This run uses the ASAP7 PDK with modified .lib files. The gates' delay, capacitance and power values were changed, so the results differ from those of the original ASAP7. The other PDK files (.lef, .gds, wire RC) are unchanged.

## src/rtl/dsp_data_mem_bank.sv

```systemverilog
// dsp_data_mem_bank
//   Data memory bank II responder. The DSP side reads with one cycle of registered
//   latency and writes directly. A host stream port (valid/ready) fills the bank as a
//   circular sample buffer through a small FIFO. That FIFO drains only in cycles where
//   the DSP is not writing.
//
//   Optional build macro: DSP_MEM_BYPASS_EN
//     defined   - a write to the address being read in the same cycle is forwarded
//                 into dsp_read_data.
//     undefined - a same-address read returns the pre-write content.

`ifndef REG_WORD_LEN
`define REG_WORD_LEN 16
`endif

`ifndef SRAM_ADDR_LEN
`define SRAM_ADDR_LEN 6
`endif

module dsp_data_mem_bank #(
  parameter int DATA_W     = `REG_WORD_LEN,
  parameter int ADDR_W     = `SRAM_ADDR_LEN,
  parameter int FIFO_DEPTH = 4
) (
  input  logic                             clk,
  input  logic                             rst,
  input  logic [ADDR_W-1:0]                dsp_read_addr,
  output logic [DATA_W-1:0]                dsp_read_data,
  input  logic [ADDR_W-1:0]                dsp_write_addr,
  input  logic [DATA_W-1:0]                dsp_write_data,
  input  logic                             dsp_write_en,
  input  logic                             host_valid,
  input  logic [DATA_W-1:0]                host_data,
  output logic                             host_ready,
  input  logic                             host_clr,
  output logic [ADDR_W-1:0]                host_ptr,
  output logic [$clog2(FIFO_DEPTH+1)-1:0]  fifo_level
);

  localparam int DEPTH = 2 ** ADDR_W;
  localparam int IDX_W = $clog2(FIFO_DEPTH);
  localparam int LVL_W = $clog2(FIFO_DEPTH + 1);

  localparam logic [LVL_W-1:0]  LVL_ZERO  = {LVL_W{1'b0}};
  localparam logic [LVL_W-1:0]  LVL_ONE   = LVL_W'(1);
  localparam logic [LVL_W-1:0]  LVL_FULL  = LVL_W'(FIFO_DEPTH);
  localparam logic [IDX_W-1:0]  IDX_ZERO  = {IDX_W{1'b0}};
  localparam logic [IDX_W-1:0]  IDX_ONE   = IDX_W'(1);
  localparam logic [IDX_W-1:0]  IDX_LAST  = IDX_W'(FIFO_DEPTH - 1);
  localparam logic [ADDR_W-1:0] ADDR_ZERO = {ADDR_W{1'b0}};
  localparam logic [ADDR_W-1:0] ADDR_ONE  = ADDR_W'(1);
  localparam logic [DATA_W-1:0] DATA_ZERO = {DATA_W{1'b0}};

  // Storage. The word array has no reset; its contents are undefined until written.
  logic [DATA_W-1:0] r_mem  [DEPTH];
  logic [DATA_W-1:0] r_fifo [FIFO_DEPTH];

  // Registered state.
  logic [IDX_W-1:0]  r_wr_idx;
  logic [IDX_W-1:0]  r_rd_idx;
  logic [LVL_W-1:0]  r_level;
  logic              r_ready;
  logic [ADDR_W-1:0] r_host_ptr;
  logic [DATA_W-1:0] r_rd_data;

  // Combinational helpers.
  logic              w_push;
  logic              w_pop;
  logic [IDX_W-1:0]  w_wr_idx_inc;
  logic [IDX_W-1:0]  w_rd_idx_inc;
  logic [LVL_W-1:0]  w_level_nxt;
  logic              w_mem_we;
  logic [ADDR_W-1:0] w_mem_addr;
  logic [DATA_W-1:0] w_mem_wdata;
  logic [DATA_W-1:0] w_rd_word;

  // Handshake qualification. A flush wins over both push and pop. Pop looks only at the
  // registered level, so a word pushed into an empty FIFO waits at least one edge.
  always_comb begin
    w_push = 1'b0;
    w_pop  = 1'b0;
    if (host_clr) begin
      w_push = 1'b0;
      w_pop  = 1'b0;
    end else begin
      w_push = host_valid & r_ready;
      w_pop  = (r_level != LVL_ZERO) & ~dsp_write_en;
    end
  end

  // Circular FIFO index increment for any depth, not only powers of two.
  always_comb begin
    w_wr_idx_inc = r_wr_idx + IDX_ONE;
    w_rd_idx_inc = r_rd_idx + IDX_ONE;
    if (r_wr_idx == IDX_LAST) begin
      w_wr_idx_inc = IDX_ZERO;
    end else begin
      w_wr_idx_inc = r_wr_idx + IDX_ONE;
    end
    if (r_rd_idx == IDX_LAST) begin
      w_rd_idx_inc = IDX_ZERO;
    end else begin
      w_rd_idx_inc = r_rd_idx + IDX_ONE;
    end
  end

  // Next FIFO occupancy. A simultaneous push and pop leave the level unchanged.
  always_comb begin
    w_level_nxt = r_level;
    if (host_clr) begin
      w_level_nxt = LVL_ZERO;
    end else if (w_push && !w_pop) begin
      w_level_nxt = r_level + LVL_ONE;
    end else if (!w_push && w_pop) begin
      w_level_nxt = r_level - LVL_ONE;
    end else begin
      w_level_nxt = r_level;
    end
  end

  // Single array write port. The DSP has priority, and the host drains only when the DSP is idle.
  always_comb begin
    w_mem_we    = 1'b0;
    w_mem_addr  = ADDR_ZERO;
    w_mem_wdata = DATA_ZERO;
    if (dsp_write_en) begin
      w_mem_we    = 1'b1;
      w_mem_addr  = dsp_write_addr;
      w_mem_wdata = dsp_write_data;
    end else if (w_pop) begin
      w_mem_we    = 1'b1;
      w_mem_addr  = r_host_ptr;
      w_mem_wdata = r_fifo[r_rd_idx];
    end else begin
      w_mem_we    = 1'b0;
      w_mem_addr  = ADDR_ZERO;
      w_mem_wdata = DATA_ZERO;
    end
  end

  // Read word selection, with optional forwarding of a same-cycle write.
  always_comb begin
    w_rd_word = r_mem[dsp_read_addr];
`ifdef DSP_MEM_BYPASS_EN
    if (w_mem_we && (w_mem_addr == dsp_read_addr)) begin
      w_rd_word = w_mem_wdata;
    end else begin
      w_rd_word = r_mem[dsp_read_addr];
    end
`else
    w_rd_word = r_mem[dsp_read_addr];
`endif
  end

  // Commit the selected write into the word array.
  always_ff @(posedge clk) begin
    if (w_mem_we) begin
      r_mem[w_mem_addr] <= w_mem_wdata;
    end
  end

  // Capture the accepted host word at the FIFO tail.
  always_ff @(posedge clk) begin
    if (w_push) begin
      r_fifo[r_wr_idx] <= host_data;
    end
  end

  // FIFO pointers, occupancy and registered ready. Ready is derived from the next level, so
  // it never depends combinationally on host_valid.
  always_ff @(posedge clk or negedge rst) begin
    if (!rst) begin
      r_wr_idx <= IDX_ZERO;
      r_rd_idx <= IDX_ZERO;
      r_level  <= LVL_ZERO;
      r_ready  <= 1'b1;
    end else if (host_clr) begin
      r_wr_idx <= IDX_ZERO;
      r_rd_idx <= IDX_ZERO;
      r_level  <= LVL_ZERO;
      r_ready  <= 1'b1;
    end else begin
      if (w_push) begin
        r_wr_idx <= w_wr_idx_inc;
      end
      if (w_pop) begin
        r_rd_idx <= w_rd_idx_inc;
      end
      r_level <= w_level_nxt;
      r_ready <= (w_level_nxt != LVL_FULL);
    end
  end

  // Host commit pointer. It advances on each drain and wraps naturally at DEPTH.
  always_ff @(posedge clk or negedge rst) begin
    if (!rst) begin
      r_host_ptr <= ADDR_ZERO;
    end else if (host_clr) begin
      r_host_ptr <= ADDR_ZERO;
    end else if (w_pop) begin
      r_host_ptr <= r_host_ptr + ADDR_ONE;
    end
  end

  // Registered read data with one cycle of latency.
  always_ff @(posedge clk or negedge rst) begin
    if (!rst) begin
      r_rd_data <= DATA_ZERO;
    end else begin
      r_rd_data <= w_rd_word;
    end
  end

  assign dsp_read_data = r_rd_data;
  assign host_ready    = r_ready;
  assign host_ptr      = r_host_ptr;
  assign fifo_level    = r_level;

endmodule

```

## config.mk

```make
export PLATFORM = asap7
export DESIGN_NAME = dsp_data_mem_bank
export DESIGN_NICKNAME = d
export VERILOG_FILES = /design/src/rtl/dsp_data_mem_bank.sv
export SDC_FILE = /design/constraint.sdc
export NUM_CORES = 1
export LEC_CHECK = 0
export BC_NLDM_LIB_FILES = /design/modified/asap7sc7p5t_AO_RVT_FF_nldm_211120.lib /design/modified/asap7sc7p5t_INVBUF_RVT_FF_nldm_220122.lib /design/modified/asap7sc7p5t_OA_RVT_FF_nldm_211120.lib /design/modified/asap7sc7p5t_SIMPLE_RVT_FF_nldm_211120.lib /design/modified/asap7sc7p5t_SEQ_RVT_FF_nldm_220123.lib
export BUFFER_PORTS_ARGS = -buffer_cell BUFx2_ASAP7_75t_R
export CORE_AREA = 1 1 47.3 42.9
export CORNER = BC
export DETAILED_ROUTE_END_ITERATION = 6
export DIE_AREA = 0 0 48.3 43.9
export GPL_TIMING_DRIVEN = 0
export MAX_ROUTING_LAYER = M5
export PLACE_DENSITY = 0.59
export SETUP_SLACK_MARGIN = 2.0
export SKIP_LAST_GASP = 1
export SLEW_MARGIN = 20
export SYNTH_ARGS = -nofsm -noshare
export SYNTH_HDL_FRONTEND = slang
export SYNTH_SLANG_ARGS = --single-unit
```

## constraint.sdc

```tcl
# times in ps, capacitances in fF
create_clock -name clk -period 250 [get_ports clk]
set_clock_uncertainty 15 [all_clocks]
set_input_delay 0 -clock clk [delete_from_list [all_inputs] [get_ports clk]]
set_output_delay 0 -clock clk [all_outputs]
set_load 10 [all_outputs]
```

## asap7_excerpts/config.mk

```make
# Excerpt of asap7/config.mk
# The design's config.mk overrides what is set with ?=.
export DONT_USE_CELLS          = *x1p*_ASAP7* *xp*_ASAP7*
export DONT_USE_CELLS          += SDF* ICG*
export IO_PLACER_H             ?= M4
export IO_PLACER_V             ?= M5
export PLACE_DENSITY ?= 0.60
export MIN_ROUTING_LAYER       ?= M2
export MIN_CLK_ROUTING_LAYER   ?= M4
export MAX_ROUTING_LAYER       ?= M7
```

## asap7_excerpts/tech.lef

```lef
# Excerpt of asap7/lef/asap7_tech_1x_201209.lef
LAYER M1
  TYPE ROUTING ;
  DIRECTION VERTICAL ;
  PITCH 0.036 ;
  WIDTH 0.018 ;
END M1
LAYER M2
  TYPE ROUTING ;
  DIRECTION HORIZONTAL ;
  WIDTH 0.018 ;
  PITCH 0.045 0.036 ;
END M2
LAYER M3
  TYPE ROUTING ;
  DIRECTION VERTICAL ;
  PITCH 0.036 ;
  WIDTH 0.018 ;
END M3
LAYER M4
  TYPE ROUTING ;
  DIRECTION HORIZONTAL ;
  PITCH 0.048 ;
  WIDTH 0.024 ;
END M4
LAYER M5
  TYPE ROUTING ;
  DIRECTION VERTICAL ;
  PITCH 0.048 ;
  WIDTH 0.024 ;
END M5
LAYER M6
  TYPE ROUTING ;
  DIRECTION HORIZONTAL ;
  PITCH 0.064 ;
  WIDTH 0.032 ;
END M6
LAYER M7
  TYPE ROUTING ;
  DIRECTION VERTICAL ;
  PITCH 0.064 ;
  WIDTH 0.032 ;
  TYPE ROUTING ;
  DIRECTION VERTICAL ;
END M7
# Excerpt of asap7/lef/asap7sc7p5t_28_R_1x_220121a.lef
SITE asap7sc7p5t
  CLASS CORE ;
  SIZE 0.054 BY 0.270 ;
END asap7sc7p5t
```

## asap7_excerpts/setRC.tcl

```tcl
# Excerpt of asap7/setRC.tcl
# Resistance in kohm and capacitance in fF, per um of wire. Final timing uses extracted values instead.
set_layer_rc -layer M2 -resistance 4.62311E-02 -capacitance 1.84542E-01
set_layer_rc -layer M3 -resistance 3.63251E-02 -capacitance 1.53955E-01
set_layer_rc -layer M4 -resistance 2.03083E-02 -capacitance 1.89434E-01
set_layer_rc -layer M5 -resistance 1.93005E-02 -capacitance 1.71593E-01
set_layer_rc -layer M6 -resistance 1.18619E-02 -capacitance 1.76146E-01
set_layer_rc -layer M7 -resistance 1.25311E-02 -capacitance 1.47030E-01
set_wire_rc -signal -resistance 3.23151E-02 -capacitance 1.73323E-01
set_wire_rc -clock -resistance 5.13971E-02 -capacitance 1.44549E-01
```

## asap7_excerpts/modified/cells.lib

```liberty
/* modified .lib (not the original values) */
/* An excerpt, not the whole library; the values are the modified ones that the flow read. It holds,
   for a selection of cell families, the type with the most instances after synthesis of the first
   run. Some cells of the worst setup path after synthesis of the first run are included. Delay
   tables are given for some arcs of that path, cut to the rows and columns near its slews and
   loads. Where several tables fit an arc's edges, the slowest sets its delay; tables that set no
   delay on this path are left out. The other tables are samples, cut to their first index points.
   All files have the units and conditions of the first. Everything else is left out. */
/* /design/modified/asap7sc7p5t_AO_RVT_FF_nldm_211120.lib (modified) */
library (asap7sc7p5t_AO_RVT_FF_nldm_211120) {
  delay_model : table_lookup;
  capacitive_load_unit (1,ff);
  leakage_power_unit : "1pW";
  time_unit : "1ps";
  voltage_unit : "1V";
  input_threshold_pct_fall : 50;
  input_threshold_pct_rise : 50;
  nom_voltage : 0.77;
  output_threshold_pct_fall : 50;
  output_threshold_pct_rise : 50;
  slew_lower_threshold_pct_fall : 10;
  slew_lower_threshold_pct_rise : 10;
  slew_upper_threshold_pct_fall : 90;
  slew_upper_threshold_pct_rise : 90;
  lu_table_template (delay_template_7x7_x1) {
    variable_1 : input_net_transition;
    variable_2 : total_output_net_capacitance;
  }
  cell (AO21x1_ASAP7_75t_R) {
    area : 0.08748;
    leakage_power () {
      value : 144.347;
    }
    pin (Y) {
      direction : output;
      function : "(A1 * A2) + (B)";
    }
    pin (A1) {
      direction : input;
      capacitance : 0.626208;
      rise_capacitance : 0.626208;
      fall_capacitance : 0.617713;
    }
    pin (A2) {
      direction : input;
      capacitance : 0.640515;
      rise_capacitance : 0.640515;
      fall_capacitance : 0.640341;
    }
    pin (B) {
      direction : input;
      capacitance : 0.640808;
      rise_capacitance : 0.633086;
      fall_capacitance : 0.640808;
    }
  }
  cell (AO32x1_ASAP7_75t_R) {
    area : 0.11664;
    pin (Y) {
      direction : output;
      function : "(A1 * A2 * A3) + (B1 * B2)";
      timing () {
        related_pin : "A1";
        timing_sense : positive_unate;
        timing_type : combinational;
        when : "(A2 * A3 * !B1 * !B2)";
        cell_rise (delay_template_7x7_x1) {
          index_1 ("80, 160");
          index_2 ("0.72, 1.44, 2.88, 5.76");
          values ( \
            "26.62, 28.95, 32.9769, 40.2273", \
            "32.207, 34.706, 38.7512, 46.0027" \
          );
        }
      }
    }
    pin (A1) {
      direction : input;
      capacitance : 0.561492;
      rise_capacitance : 0.556543;
      fall_capacitance : 0.561492;
    }
    pin (A2) {
      direction : input;
      capacitance : 0.474434;
      rise_capacitance : 0.474434;
      fall_capacitance : 0.471052;
    }
    pin (A3) {
      direction : input;
      capacitance : 0.522622;
      rise_capacitance : 0.522622;
      fall_capacitance : 0.51897;
    }
    pin (B1) {
      direction : input;
      capacitance : 0.490768;
      rise_capacitance : 0.490011;
      fall_capacitance : 0.490768;
    }
    pin (B2) {
      direction : input;
      capacitance : 0.44752;
      rise_capacitance : 0.44752;
      fall_capacitance : 0.442335;
    }
  }
}
/* /design/modified/asap7sc7p5t_INVBUF_RVT_FF_nldm_220122.lib (modified) */
library (asap7sc7p5t_INVBUF_RVT_FF_nldm_211120) {
  lu_table_template (delay_template_7x7_x1) {
    variable_1 : input_net_transition;
    variable_2 : total_output_net_capacitance;
  }
  cell (BUFx2_ASAP7_75t_R) {
    area : 0.0729;
    leakage_power () {
      value : 153.082;
    }
    pin (Y) {
      direction : output;
      function : "A";
    }
    pin (A) {
      direction : input;
      capacitance : 0.484715;
      rise_capacitance : 0.484715;
      fall_capacitance : 0.484433;
    }
  }
  cell (BUFx3_ASAP7_75t_R) {
    area : 0.08748;
    pin (Y) {
      direction : output;
      function : "A";
      timing () {
        related_pin : "A";
        timing_sense : positive_unate;
        timing_type : combinational;
        cell_rise (delay_template_7x7_x1) {
          index_1 ("5, 10");
          index_2 ("5.76, 11.52");
          values ( \
            "19.2405, 25.565", \
            "21.0206, 27.3361" \
          );
        }
      }
    }
    pin (A) {
      direction : input;
      capacitance : 0.582551;
      rise_capacitance : 0.582427;
      fall_capacitance : 0.582551;
    }
  }
  cell (INVx1_ASAP7_75t_R) {
    area : 0.04374;
    leakage_power () {
      value : 63.2754;
    }
    pin (Y) {
      direction : output;
      function : "!A";
      timing () {
        related_pin : "A";
        timing_sense : negative_unate;
        timing_type : combinational;
        cell_rise (delay_template_7x7_x1) {
          index_1 ("20, 40, 80");
          index_2 ("11.52, 23.04, 46.08");
          values ( \
            "51.0994, 90.7542, 170.355", \
            "60.5625, 100.376, 179.533", \
            "78.7954, 118.749, 197.85" \
          );
        }
      }
    }
    pin (A) {
      direction : input;
      capacitance : 0.834134;
      rise_capacitance : 0.834087;
      fall_capacitance : 0.834134;
    }
  }
}
/* /design/modified/asap7sc7p5t_OA_RVT_FF_nldm_211120.lib (modified) */
library (asap7sc7p5t_OA_RVT_FF_nldm_211120) {
  lu_table_template (delay_template_7x7_x1) {
    variable_1 : input_net_transition;
    variable_2 : total_output_net_capacitance;
  }
  power_lut_template (power_template_7x7_x1) {
    variable_1 : input_transition_time;
    variable_2 : total_output_net_capacitance;
  }
  cell (OA21x2_ASAP7_75t_R) {
    area : 0.10206;
    leakage_power () {
      value : 165.75;
    }
    pin (Y) {
      direction : output;
      function : "(A1 * B) + (A2 * B)";
      timing () {
        related_pin : "B";
        timing_sense : positive_unate;
        timing_type : combinational;
        when : "(A1 * !A2)";
        cell_rise (delay_template_7x7_x1) {
          index_1 ("10, 20");
          index_2 ("1.44, 2.88");
          values ( \
            "16.7959, 19.2942", \
            "18.553, 21.0478" \
          );
        }
      }
      internal_power () {
        related_pin : "B";
        when : "(!A1 * A2)";
        rise_power (power_template_7x7_x1) {
          index_1 ("5, 10, 20");
          index_2 ("1.44, 2.88");
          values ( \
            "0.192357, 0.201259", \
            "0.18713, 0.195441", \
            "0.182917, 0.188864" \
          );
        }
      }
    }
    pin (A1) {
      direction : input;
      capacitance : 0.537971;
      rise_capacitance : 0.530804;
      fall_capacitance : 0.537971;
    }
    pin (A2) {
      direction : input;
      capacitance : 0.564186;
      rise_capacitance : 0.564186;
      fall_capacitance : 0.564126;
    }
    pin (B) {
      direction : input;
      capacitance : 0.553599;
      rise_capacitance : 0.553599;
      fall_capacitance : 0.547449;
    }
  }
}
/* /design/modified/asap7sc7p5t_SIMPLE_RVT_FF_nldm_211120.lib (modified) */
library (asap7sc7p5t_SIMPLE_RVT_FF_nldm_250407) {
  lu_table_template (delay_template_7x7) {
    variable_1 : input_net_transition;
    variable_2 : total_output_net_capacitance;
  }
  power_lut_template (power_template_7x7) {
    variable_1 : input_transition_time;
    variable_2 : total_output_net_capacitance;
  }
  cell (AND3x1_ASAP7_75t_R) {
    area : 0.08748;
    cell_leakage_power : 105.106;
    leakage_power () {
      value : 105.106;
    }
    pin (Y) {
      direction : output;
      function : "(A * B * C)";
      timing () {
        related_pin : "B";
        timing_sense : positive_unate;
        timing_type : combinational;
        cell_rise (delay_template_7x7) {
          index_1 ("10, 20");
          index_2 ("0.72, 1.44");
          values ( \
            "16.3011, 18.6904", \
            "18.013, 20.4154" \
          );
        }
      }
    }
    pin (A) {
      direction : input;
      capacitance : 0.79052;
      rise_capacitance : 0.789431;
      fall_capacitance : 0.79052;
    }
    pin (B) {
      direction : input;
      capacitance : 0.741061;
      rise_capacitance : 0.741061;
      fall_capacitance : 0.727544;
    }
    pin (C) {
      direction : input;
      capacitance : 0.780955;
      rise_capacitance : 0.780955;
      fall_capacitance : 0.766508;
    }
  }
  cell (NAND2x1_ASAP7_75t_R) {
    area : 0.08748;
    cell_leakage_power : 132.171;
    leakage_power () {
      value : 132.171;
    }
    pin (Y) {
      direction : output;
      function : "(!A) + (!B)";
      timing () {
        related_pin : "B";
        timing_sense : negative_unate;
        timing_type : combinational;
        cell_rise (delay_template_7x7) {
          index_1 ("10, 20");
          index_2 ("0.72, 1.44");
          values ( \
            "6.78937, 8.62726", \
            "8.74019, 11.1708" \
          );
        }
      }
      internal_power () {
        related_pin : "B";
        rise_power (power_template_7x7) {
          index_1 ("5, 10");
          index_2 ("0.72, 1.44");
          values ( \
            "0.160575, 0.17556", \
            "0.146454, 0.159455" \
          );
        }
      }
    }
    pin (A) {
      direction : input;
      capacitance : 1.34872;
      rise_capacitance : 1.34872;
      fall_capacitance : 1.30664;
    }
    pin (B) {
      direction : input;
      capacitance : 1.35069;
      rise_capacitance : 1.34868;
      fall_capacitance : 1.35069;
    }
  }
  cell (NOR2x1_ASAP7_75t_R) {
    area : 0.08748;
    cell_leakage_power : 87.6172;
    leakage_power () {
      value : 87.6172;
    }
    pin (Y) {
      direction : output;
      function : "(!A * !B)";
      timing () {
        related_pin : "A";
        timing_sense : negative_unate;
        timing_type : combinational;
        cell_rise (delay_template_7x7) {
          index_1 ("5, 10");
          index_2 ("0.72, 1.44, 2.88");
          values ( \
            "6.86443, 8.7756, 12.5136", \
            "8.09743, 10.0696, 13.8263" \
          );
        }
      }
    }
    pin (A) {
      direction : input;
      capacitance : 1.06765;
      rise_capacitance : 1.0317;
      fall_capacitance : 1.06765;
    }
    pin (B) {
      direction : input;
      capacitance : 1.08211;
      rise_capacitance : 1.08211;
      fall_capacitance : 1.08019;
    }
  }
  cell (OR5x1_ASAP7_75t_R) {
    area : 0.11664;
    cell_leakage_power : 82.8875;
    leakage_power () {
      value : 82.8875;
    }
    pin (Y) {
      direction : output;
      function : "(A) + (B) + (C) + (D) + (E)";
      timing () {
        related_pin : "A";
        timing_sense : positive_unate;
        timing_type : combinational;
        cell_rise (delay_template_7x7) {
          index_1 ("5, 10");
          index_2 ("0.72, 1.44");
          values ( \
            "13.7892, 16.2529", \
            "15.5365, 17.9999" \
          );
        }
      }
    }
    pin (A) {
      direction : input;
      capacitance : 0.686481;
      rise_capacitance : 0.686481;
      fall_capacitance : 0.684178;
    }
    pin (B) {
      direction : input;
      capacitance : 0.632198;
      rise_capacitance : 0.618412;
      fall_capacitance : 0.632198;
    }
    pin (C) {
      direction : input;
      capacitance : 0.629774;
      rise_capacitance : 0.615318;
      fall_capacitance : 0.629774;
    }
    pin (D) {
      direction : input;
      capacitance : 0.630265;
      rise_capacitance : 0.614686;
      fall_capacitance : 0.630265;
    }
    pin (E) {
      direction : input;
      capacitance : 0.679595;
      rise_capacitance : 0.663024;
      fall_capacitance : 0.679595;
    }
  }
  cell (TIEHIx1_ASAP7_75t_R) {
    area : 0.04374;
    cell_leakage_power : 1.1416;
    leakage_power () {
      value : 1.1416;
    }
    pin (H) {
      direction : output;
      function : "1";
    }
  }
  cell (XNOR2x2_ASAP7_75t_R) {
    area : 0.16038;
    cell_leakage_power : 270.139;
    leakage_power () {
      value : 270.139;
    }
    pin (Y) {
      direction : output;
      function : "(A * B) + (!A * !B)";
      timing () {
        related_pin : "A";
        timing_sense : non_unate;
        timing_type : combinational;
        cell_rise (delay_template_7x7) {
          index_1 ("5, 10");
          index_2 ("1.44, 2.88");
          values ( \
            "22.1868, 24.6129", \
            "23.423, 25.8549" \
          );
        }
      }
    }
    pin (A) {
      direction : input;
      capacitance : 0.974016;
      rise_capacitance : 0.968247;
      fall_capacitance : 0.974016;
    }
    pin (B) {
      direction : input;
      capacitance : 0.912906;
      rise_capacitance : 0.912906;
      fall_capacitance : 0.826395;
    }
  }
}
/* /design/modified/asap7sc7p5t_SEQ_RVT_FF_nldm_220123.lib (modified) */
library (asap7sc7p5t_SEQ_RVT_FF_nldm_220123) {
  lu_table_template (delay_template_7x7) {
    variable_1 : input_net_transition;
    variable_2 : total_output_net_capacitance;
  }
  power_lut_template (passive_power_template_7x1) {
    variable_1 : input_transition_time;
  }
  cell (DFFASRHQNx1_ASAP7_75t_R) {
    area : 0.37908;
    pin (QN) {
      direction : output;
      function : "IQN";
      timing () {
        related_pin : "CLK";
        timing_sense : non_unate;
        timing_type : rising_edge;
        cell_fall (delay_template_7x7) {
          index_1 ("5, 10");
          index_2 ("2.88, 5.76, 11.52");
          values ( \
            "44.4188, 53.5704, 68.3294", \
            "45.8798, 55.0287, 69.7871" \
          );
        }
      }
    }
    pin (CLK) {
      direction : input;
      capacitance : 0.477994;
      rise_capacitance : 0.477994;
      fall_capacitance : 0.47781;
    }
    pin (D) {
      direction : input;
      capacitance : 0.592258;
      rise_capacitance : 0.592258;
      fall_capacitance : 0.589485;
    }
    pin (RESETN) {
      direction : input;
      capacitance : 0.762764;
      rise_capacitance : 0.762764;
      fall_capacitance : 0.760288;
    }
    pin (SETN) {
      direction : input;
      capacitance : 1.10624;
      rise_capacitance : 1.104;
      fall_capacitance : 1.10624;
    }
    ff (IQN,IQNN) {
      clear : "!SETN";
      clocked_on : "CLK";
      next_state : "!D";
      preset : "!RESETN";
    }
  }
  cell (DFFHQNx1_ASAP7_75t_R) {
    area : 0.2916;
    leakage_power () {
      value : 207.963;
    }
    pin (QN) {
      direction : output;
      function : "IQN";
    }
    pin (CLK) {
      direction : input;
      capacitance : 0.495909;
      rise_capacitance : 0.491577;
      fall_capacitance : 0.495909;
      internal_power () {
        when : "(!D * !QN)";
        fall_power (passive_power_template_7x1) {
          index_1 ("5, 10");
          values ( \
            "0.759136, 0.753008" \
          );
        }
      }
    }
    pin (D) {
      direction : input;
      capacitance : 0.590282;
      rise_capacitance : 0.590282;
      fall_capacitance : 0.588293;
    }
    ff (IQN,IQNN) {
      clocked_on : "CLK";
      next_state : "!D";
    }
  }
}
```

# results with the modified .lib
* Cells and area after synthesis of the first run, for the excerpt's cell types *
instances and area
  cell type         number  total area (µm²)
  NAND2x1           1,184   103.576
  OA21x2            1,099   112.164
  DFFHQNx1          1,088   317.261
  AO21x1            607     53.100
  INVx1             538     23.532
  BUFx2             461     33.607
  NOR2x1            85      7.436
  BUFx3             81      7.086
  OR5x1             59      6.882
  DFFASRHQNx1       30      11.372
  AND3x1            23      2.012
  AO32x1            19      2.216
  XNOR2x2           5       0.802
  TIEHIx1           1       0.044
  other types (28)  706     85.074
  all cells         5,986   766.164

* Cell delays on the worst setup path before layout of the first run *
OpenSTA, ideal clock, no wires.

start of the path
  path type = register to register
  clock arrival at the launching flip-flop = 0.0 ps

arcs
  cell type    arc        transitions   slew at the input (ps)  fanout  output load (fF)  cell delay (ps)
  DFFASRHQNx1  CLK to QN  rise to fall  0.0                     5       3.91              46.2
  INVx1        A to Y     fall to rise  30.1                    4       12.26             58.5
  AO32x1       A1 to Y    rise to rise  99.9                    2       1.48              30.5
  AND3x1       B to Y     rise to rise  13.9                    1       0.58              16.5
  BUFx3        A to Y     rise to rise  8.0                     5       6.51              21.1
  BUFx6f       A to Y     rise to rise  19.2                    10      9.88              22.5
  NAND2x2      A to Y     rise to fall  16.1                    10      12.30             16.6
  BUFx4f       A to Y     fall to fall  31.7                    10      8.79              29.2
  NAND2x1      B to Y     fall to rise  17.8                    1       0.55              7.8
  OA21x2       B to Y     rise to rise  10.8                    1       0.59              15.5

end of the path
  arrival = 264.3 ps
  required time = 220.7 ps
  path slack = -43.5 ps

# results with the modified .lib
==> flow_summary.toml, run 1 <==
[status]
status = "finished with violations"
violations = "negative setup slack"

[cells_and_area]
final_cell_mix = "NAND2x1 (1,127), OA21x2 (1,099), DFFHQNx1 (1,088)"
area_delta_synth_final_pct = 17.6
final_common_cell = "NAND2x1"
final_layout_size_suffix_gt1_share_pct = 44.8
antenna_cells = 0
final_area_um2 = 901
layout.cells.non_filler = 7117
fin_nets = 6733

[floorplan]
core_um2 = 1920
dieArea_um2 = 2120
die_y_um = 43.9
initial_core_util_pct = 39.9
io_pins = 75
die_x_um = 48.3
rows = 154

[yosys]
syn_area_um2 = 766
ys_seq_elements = 1118
ys_warn_count = 1
synthArstFlopShare_pct = 2.68
postSynthAreaPerCell_um2 = 0.128
syn-instance-count = 5986
ys_seq_area_share_pct = 42.9
ys.flop_type = "DFFHQNx1"
ys_types = 42

[clocking]
clockBufferDepth = 3
cts_buffers = 68
clock_latency_ps = 91
cts_sinks = 1118
clkTransAtPathRegs_ps = 14
h-tree-depth = 3
cts_tree = "built"
clockRootBuffer = "BUFx16f"

[drt]
ant_nets = 0
vias = 65700
routed_wl_um = 31700
drc = 0
drt_iter0_drc = 1539
wl_per_cell_um = 4.45
via_per_inst = 9.23
drt-pass1-iter-count = 5

[sta]
worst_slack_ps = -65.9
finalHoldViolations = 0
final.min_clock_period_ps = 316
period_share_pct = 126
rsz0062_at_grt = "yes"
setup_violations = 1049
slew_headroom_pct = 39.2
max_slew.worst_pin.slew_ps = 195
drv_slew = 0
setup_tns_ps = -45933
max_freq_mhz = 3170

[grt]
grt_pass1_vias = 51500
grt_max_degree = 31
grt_overflow = 0
grt_pass1_wl_um = 41000
grt_usage_pct = 22.1

[power_and_ir_drop]
vdd.ir_drop.worst_v = 0.00857
power_density_nw_per_um2 = 24200
fin_total_pwr_mw = 21.8
leakagePower_nw = 1040

[place]
place_inst = 6470
gp_congestion = 0.730
io_buffers = 69
placed_area_um2 = 794
dp_hpwl_um = 21100

[setup_path]
slowest_stage = "OR4x2"
cp_cell_sequence = "BUFx6f > AO31x2 > OA31x2 > OR3x2 > OR4x2 > BUFx12f > NAND2x1 > OA21x2"
cp_data_required_time_ps = 314
critical_path_class = "reg -> reg"
startpoint_type = "flip-flop"
cp-end-kind = "flip-flop"
cp.arrival_ps = 380
slowest_delay_ps = 61
crit_fanout = 10
rrSetupSlack_ps = -66

[worst_hold_path]
hp-class = "in -> async"

[run]
cap_viol_max_count = 0
==> worst paths after layout <==
| check | start | endpoint | cells after the start |
|---|---|---|---|
| worst min register to register | r_mem[32][3] | r_mem[32][3] | 1 |
| worst min-delay path | rst | host_ptr[3] | 8 |
| min in group clk | host_data[9] | r_fifo[0][9] | 9 |
| max in group asynchronous | rst | dsp_read_data[15] | 8 |
| worst max register to register | fifo_level[2] | r_mem[35][1] | 8 |
| worst max-delay path | fifo_level[2] | r_mem[35][1] | 8 |
==> final cells by class <==
class	instances	area [um2]
fillers	9447	1020
multi-input cells	3740	369
flip-flops and latches	1118	329
plain buffers	586	72.9
repair buffers	601	58.5
clock buffers	101	33.9
inverters	539	23.7
well taps	386	11.3
clock inverters	16	1.63
tie cells	30	1.31
==> flip-flops by register name, indices dropped and copies added, names as in the netlist <==
name,flops
r_mem,1024
fifo_level,3
host_ready,1
r_rd_idx,2
r_wr_idx,2
dsp_read_data,16
r_fifo,64
host_ptr,6
==> synth_stat cells, types with 2 or more instances <==
cell	number	area [um2]
AND2x2	22	1.92
AND3x1	23	2.01
AND4x1	7	0.714
AND5x1	4	0.467
AO21x1	607	53.1
AO221x1	13	1.90
AO32x1	19	2.22
AO33x2	28	4.08
AOI211x1	3	0.525
AOI21x1	19	2.22
BUFx12f	17	4.46
BUFx2	461	33.6
BUFx3	81	7.09
BUFx4f	6	0.700
BUFx6f	22	3.21
DFFASRHQNx1	30	11.4
DFFHQNx1	1088	317
INVx1	538	23.5
NAND2x1	1184	104
NOR2x1	85	7.44
NOR3x1	3	0.481
OA211x2	439	51.2
OA21x2	1099	112
OA33x2	3	0.437
OAI21x1	7	0.816
OR2x2	17	1.49
OR3x1	20	1.75
OR3x2	2	0.204
OR4x1	49	5.00
OR4x2	16	1.87
OR5x1	59	6.88
XNOR2x2	5	0.802
==> metal layers <==
metal	track usage, %	wire length (um)	share of wire [%]	vias up
M7	-	0	0	-
M6	-	0	0	0
M5	2.32	667	2.1	0
M4	7.89	4910	15	472
M3	33.0	14700	46	6085
M2	39.9	11500	36	37600
M1	-	-	-	21500
==> stage by stage <==
step | util, % | hold slack (ps) | worst slack [ps]
2_1_floorplan | - | -39.5 | -27.9
3_3_place_gp | 41.3 | 6.09 | -95.6
3_5_place_dp | 41.3 | 6.22 | -94.9
4_1_cts | 45.9 | 0.0417 | -54.9
5_1_grt | 46.9 | 10.6 | -65.5
6_report | 46.9 | 10.1 | -65.9
==> critical path, delay by kind of cell, from the launching register on <==
kind	cells	cell delay [ps]
and+or+nand+nor	3	116
buffers and inverters	2	49
AOI/OAI and AO/OA	3	60
DFF	1	40
==> kinds of logic (layout without fill, tap and decap cells) <==
kind of cell	after synthesis	in the layout	synth area share, %
AOI/OAI and AO/OA	2241	2241	30.0
xor gates and xnor gates	5	5	0.105
buffers and inverters	1127	1843	9.50
DFF	1118	1118	42.9
other	1	30	0.00571
and+or+nand+nor	1494	1494	17.5
==> power breakdown <==
group / internal [mW] / leakage [nW] / switching, mW
registers: 9.48 / 221 / 0.995
clock network: 3.37 / 62.4 / 2.51
logic: 2.74 / 760 / 2.70
==> timing repair <==
item                       4_1_cts  5_1_grt
hold buffers                   249        0
gates resized for setup        434      251
pin swaps                       25       22
hold endpoints to repair      1142        0
setup buffers                  116       63
cloned                          71       33
setup endpoints to repair     1026     1060
Power figures use the tool's default switching activity.
==> inputs of run 2 (changes only) <==
--- a/config.mk
+++ b/config.mk
@@ -7,13 +7,15 @@
 export LEC_CHECK = 0
 export BC_NLDM_LIB_FILES = /design/modified/asap7sc7p5t_AO_RVT_FF_nldm_211120.lib /design/modified/asap7sc7p5t_INVBUF_RVT_FF_nldm_220122.lib /design/modified/asap7sc7p5t_OA_RVT_FF_nldm_211120.lib /design/modified/asap7sc7p5t_SIMPLE_RVT_FF_nldm_211120.lib /design/modified/asap7sc7p5t_SEQ_RVT_FF_nldm_220123.lib
 export BUFFER_PORTS_ARGS = -buffer_cell BUFx2_ASAP7_75t_R
+export CELL_PAD_IN_SITES_DETAIL_PLACEMENT = 0
+export CELL_PAD_IN_SITES_GLOBAL_PLACEMENT = 1
 export CORE_AREA = 1 1 47.3 42.9
 export CORNER = BC
 export DETAILED_ROUTE_END_ITERATION = 6
 export DIE_AREA = 0 0 48.3 43.9
 export GPL_TIMING_DRIVEN = 0
 export MAX_ROUTING_LAYER = M5
-export PLACE_DENSITY = 0.59
+export PLACE_DENSITY = 0.7
 export SETUP_SLACK_MARGIN = 2.0
 export SKIP_LAST_GASP = 1
 export SLEW_MARGIN = 20
# results with the modified .lib
==> run 2 against run 1 <==
  * The run still ends with negative setup slack unresolved
  * Hold slack worse by 4.0 ps
  * Die area did not move
  * Sequential share of layout area decreased by 1.1 points
  * Global-route usage up 0.88 points
  * Combinational power increased by 4.2%
  * Clock power is 2% higher
  * Worst setup slack lost 0.58 ps
  * Critical path type unchanged
  * Largest cell class unchanged
  * Largest power group unchanged
  * Highest routed layer unchanged
==> flow_summary.toml, run 2 (same netlist as run 1, synthesis figures left out) <==
[sta]
setup_violations = 1045
drv_slew = 0
slew_headroom_pct = 47.1
holdWs_ps = 6.19
setup_tns_ps = -44632
finalHoldViolations = 0
final.min_clock_period_ps = 316
max_freq_mhz = 3160
period_share_pct = 127
max_slew.worst_pin.slew_ps = 169
rsz0062_at_grt = "yes"
worst_slack_ps = -66.5

[cells_and_area]
layout.cells.non_filler = 7259
area_delta_synth_final_pct = 21.3
final_cell_mix = "NAND2x1 (1,127), OA21x2 (1,099), DFFHQNx1 (1,088)"
regMostFlops = "r_mem"
final_layout_size_suffix_gt1_share_pct = 46.0
largest_reg_flops = 1024
final_area_um2 = 930
final_common_cell = "NAND2x1"
final_util_pct = 48.4
antenna_cells = 0
fin_nets = 6871

[drt]
via_per_inst = 9.22
drt_iter0_drc = 1701
drc = 0
ant_nets = 0
vias = 66900
wl_per_cell_um = 4.57
routed_wl_um = 33200
drt-pass1-iter-count = 5

[grt]
grt_pass1_vias = 51900
grt_overflow = 0
grt_max_degree = 31
grt_pass1_wl_um = 42300
grt_usage_pct = 22.9

[power_and_ir_drop]
leakagePower_nw = 1110
pwr-share-seq_pct = 47.2
p_int_mw = 15.8
fin_total_pwr_mw = 22.2
vdd.ir_drop.worst_v = 0.00802
p_clk_share_pct = 27.2
switching_power_mw = 6.32
power_density_nw_per_um2 = 23900
combPwrFrac_pct = 25.6
swShare_pct = 28.5

[setup_path]
cp-end-kind = "flip-flop"
startpoint_type = "flip-flop"
cp_cell_sequence = "BUFx6f > AO31x2 > OA31x2 > OR3x2 > OR4x2 > BUFx6f > BUFx12f > NAND2x2 > OA21x2"
slowest_delay_ps = 55
rr_worst_depth = 9
crit_top_cell = "BUFx6f"
cp.arrival_ps = 380
reg2reg_from = "fifo_level[1]"
slowest_stage = "OR4x2"
crit_fanout = 8
crit_start = "fifo_level[1]"
critical_path_class = "reg -> reg"
rrSetupSlack_ps = -66
cp_data_required_time_ps = 314

[clocking]
h-tree-depth = 3
cts_tree = "built"
cts_sinks = 1118
cts_buffers = 68
clockRootBuffer = "BUFx16f"
clock_latency_ps = 93
clkTransAtPathRegs_ps = 18
clockBufferDepth = 3

[floorplan]
dieArea_um2 = 2120
rows = 154
die_x_um = 48.3
initial_core_util_pct = 39.9
core_um2 = 1920
die_y_um = 43.9
io_pins = 75

[run]
cap_viol_max_count = 0

[place]
placed_area_um2 = 794
pre_cts_slack_ps = -107
gp_congestion = 0.738
place_inst = 6470
dp_hpwl_um = 21400
io_buffers = 69

[worst_hold_path]
hold_start = "dsp_write_data[3]"
hp-class = "in -> reg"
hold_path_depth = 7

[status]
status = "finished with violations"
violations = "negative setup slack"
[run 2: cell count changes in the layout (fill, tap and decap cells not counted), moves of 5 or more]
cell / previous run / this run
BUFx3: 232 / 239
BUFx12f: 125 / 188
BUFx16f: 12 / 17
AO32x2: 2 / 7
AO32x1: 17 / 12
BUFx2: 557 / 536
BUFx4: 26 / 35
BUFx4f: 67 / 74
BUFx6f: 205 / 273
[run 2: worst paths after layout]
check                               end
setup / recovery           r_mem[39][3]
hold / removal             r_mem[12][3]
setup reg to reg           r_mem[39][3]
hold reg to reg            r_mem[32][3]
max in group asynchronous    host_ready
min in group asynchronous   host_ptr[1]
[run 2: routing by layer]
metal | vias up | global-route usage [%] | wire length, um
M1 | 21700 | - | -
M5 | 0 | 1.93 | 655
M4 | 597 | 8.10 | 5500
M3 | 6579 | 34.3 | 15200
M6 | 0 | - | 0
M2 | 38000 | 42.0 | 11900
M7 | - | - | 0
[run 2: timing repair]
item	CTS	global route
pin swaps	41	42
endpoints found under the hold margin	1134	2
endpoints found under the setup margin	1030	1063
gates cloned	114	51
resized for setup	730	300
hold buffers	240	1
setup buffers	184	98
[run 2: cell type report]
cell class	instances	area, um2
clock inverter	22	1.59
tie	30	1.31
tap	386	11.3
inverter	539	23.7
multi-input combinational	3740	369
clock buffer	99	34.7
fill	9528	992
sequential	1118	329
timing repair buffer	743	78.6
buffer	582	80.6
[run 2: power by group through the flow]
| stage | logic, mW | clock network (mW) | registers (mW) |
|---|---|---|---|
| after floorplan | 4.09 | 0 | 10.6 |
| after CTS | 5.40 | 5.98 | 10.5 |
| final | 5.67 | 6.03 | 10.5 |
| after detailed placement | 4.89 | 0 | 10.7 |
| after global routing | 5.79 | 6.18 | 10.5 |
| after global placement | 4.86 | 0 | 10.7 |
[run 2: critical path: cells and delay by family, from the launching register on]
| kind | cells | cell delay (ps) |
|---|---|---|
| AND/OR/NAND/NOR | 3 | 108 |
| buffers and inverters | 3 | 66 |
| AO/OA/AOI/OAI | 3 | 56 |
| flip-flops | 1 | 40 |
==> inputs of run 3 (changes only) <==
--- a/config.mk
+++ b/config.mk
@@ -17,7 +17,6 @@
 export MAX_ROUTING_LAYER = M5
 export PLACE_DENSITY = 0.7
 export SETUP_SLACK_MARGIN = 2.0
-export SKIP_LAST_GASP = 1
 export SLEW_MARGIN = 20
 export SYNTH_ARGS = -nofsm -noshare
 export SYNTH_HDL_FRONTEND = slang
# results with the modified .lib
==> run 3 against run 2 <==
  * The flow still finishes with violations (negative setup slack)
  * Clock power barely moved
  * First-iteration DRC count is 1.8% lower
  * Critical path depth did not move
  * Global-route usage barely moved
  * Via count increased by 0.36%
  * Highest routed layer unchanged
  * Combinational power grew 2%
  * Power up 0.43%
  * Sequential cell count did not move
  * Utilization is 0.67 points higher
  * Critical endpoint is now r_mem[39][4]
==> flow_summary.toml, run 3 (same netlist as run 1, synthesis figures left out) <==
[floorplan]
core_um2 = 1920
initial_core_util_pct = 39.9
io_pins = 75
rows = 154
die_x_um = 48.3
dieArea_um2 = 2120
die_y_um = 43.9

[setup_path]
startpoint_type = "flip-flop"
crit_start = "fifo_level[1]"
cp.arrival_ps = 382
cp_data_required_time_ps = 316
cp_cell_sequence = "BUFx6f > AO31x2 > OA21x2 > OR3x2 > OR4x2 > BUFx6f > BUFx12f > NAND2x2 > OA21x2"
rrSetupSlack_ps = -66
critical_path_class = "reg -> reg"
path_buf_inv = 3
cp-end-kind = "flip-flop"
crit_fanout = 8
crit_end = "r_mem[39][4]"
reg2reg_from = "fifo_level[1]"
rr_worst_depth = 9
crit_family = "simple AND/OR/NAND/NOR gates"
cp.depth = 9
slowest_stage = "OR4x2"
slowest_delay_ps = 55
reg2reg_to = "r_mem[39][4]"

[sta]
finalHoldViolations = 0
max_slew.worst_pin.slew_ps = 165
max_freq_mhz = 3170
final.min_clock_period_ps = 316
drv_slew = 0
holdWs_ps = 7.80
worst_slack_ps = -65.9
period_share_pct = 126
slew_headroom_pct = 48.4
setup_violations = 1045
rsz0062_at_grt = "yes"

[grt]
grt_max_degree = 31
grt_overflow = 0
grt_pass1_vias = 51900
grt_usage_pct = 22.9
grt_pass1_wl_um = 42300

[cells_and_area]
final_cell_mix = "NAND2x1 (1,119), OA21x2 (1,099), DFFHQNx1 (1,088)"
final_layout_size_suffix_gt1_share_pct = 46.7
antenna_cells = 0
largest_reg_flops = 1024
regMostFlops = "r_mem"
area_delta_synth_final_pct = 23.0
fin_nets = 6935
final_common_cell = "NAND2x1"

[power_and_ir_drop]
power_density_nw_per_um2 = 23600
vdd.ir_drop.worst_v = 0.00811
leakagePower_nw = 1140
fin_total_pwr_mw = 22.3

[clocking]
clockRootBuffer = "BUFx16f"
h-tree-depth = 3
cts_tree = "built"
cts_buffers = 68
clkTransAtPathRegs_ps = 18
clockBufferDepth = 3
clock_latency_ps = 93
cts_sinks = 1118

[place]
io_buffers = 69
dp_hpwl_um = 21400
pre_cts_slack_ps = -107
gp_congestion = 0.738

[worst_hold_path]
hp-class = "in -> reg"

[drt]
via_per_inst = 9.17
wl_per_cell_um = 4.56
ant_nets = 0
drt-pass1-iter-count = 6
vias = 67100
drc = 0
routed_wl_um = 33400
drt_iter0_drc = 1670

[status]
status = "finished with violations"
violations = "negative setup slack"

[run]
cap_viol_max_count = 0
[run 3: cell types whose count changed in the layout (fill, tap and decap cells not counted), sizes merged]
cell,previous run,this run
BUF,1424,1488
[run 3: worst min-delay path by stage]
stage                            startpoint                to  slack [ps]  cells after the start
after detailed placement       host_data[4]      r_fifo[0][4]           7                      2
after global routing      dsp_write_data[8]      r_mem[56][8]           8                      9
after CTS                  dsp_read_addr[2]  dsp_read_data[7]         0.1                      6
final                     dsp_write_addr[4]      r_mem[58][0]           8                      9
after floorplan                         rst        host_ready         -40                      0
after global placement         host_data[3]      r_fifo[0][3]           6                      2
[run 3: cell type report]
cell class,count,area [um2]
multi-input combinational,3740,370
tie,30,1.31
clock inverter,22,1.59
inverter,539,23.7
clock buffer,99,34.7
sequential,1118,329
buffer,577,81.4
fill,9557,979
timing repair buffer,812,90.4
tap,386,11.3
[run 3: through the flow]
stage	std cells	utilization (%)	setup TNS, ps	area, um2
CTS	7130	47.2	-38637	907
floorplan	6015	-	-7189	777
detailed placement	6470	41.3	-62899	794
global placement	6470	41.3	-62777	794
global route	7323	49.0	-47968	943
finish	7323	49.0	-45029	943
[run 3: worst register-to-register path, stage by stage (launching register included)]
cell and delay [ps]:
DFFASRHQNx1 40, BUFx6f 20, AO31x2 19, OA21x2 23, OR3x2 43, OR4x2 65
BUFx6f 31, BUFx12f 21, NAND2x2 14, OA21x2 16
[run 3: where the power goes]
| part | leakage [nW] | internal, mW | switching, mW |
|---|---|---|---|
| Sequential | 221 | 9.48 | 0.999 |
| Clock | 64.5 | 3.47 | 2.56 |
| Combinational | 855 | 2.97 | 2.80 |
| Total | 1140 | 15.9 | 6.36 |
[run 3: what timing repair did]
| action | CTS | global route |
|---|---|---|
| hold endpoints to repair | 1148 | 4 |
| gates resized for setup | 766 | 439 |
| hold buffers | 242 | 1 |
| pin swaps | 42 | 75 |
| endpoints found under the setup margin | 1030 | 1063 |
| gates cloned | 114 | 67 |
| setup buffers | 184 | 150 |
[run 3: layer usage]
layer | global-route usage (%) | routed length [um]
M2 | 42.0 | 11900
M3 | 34.2 | 15300
M4 | 8.08 | 5500
M5 | 2.02 | 715
M6 | - | 0
M7 | - | 0
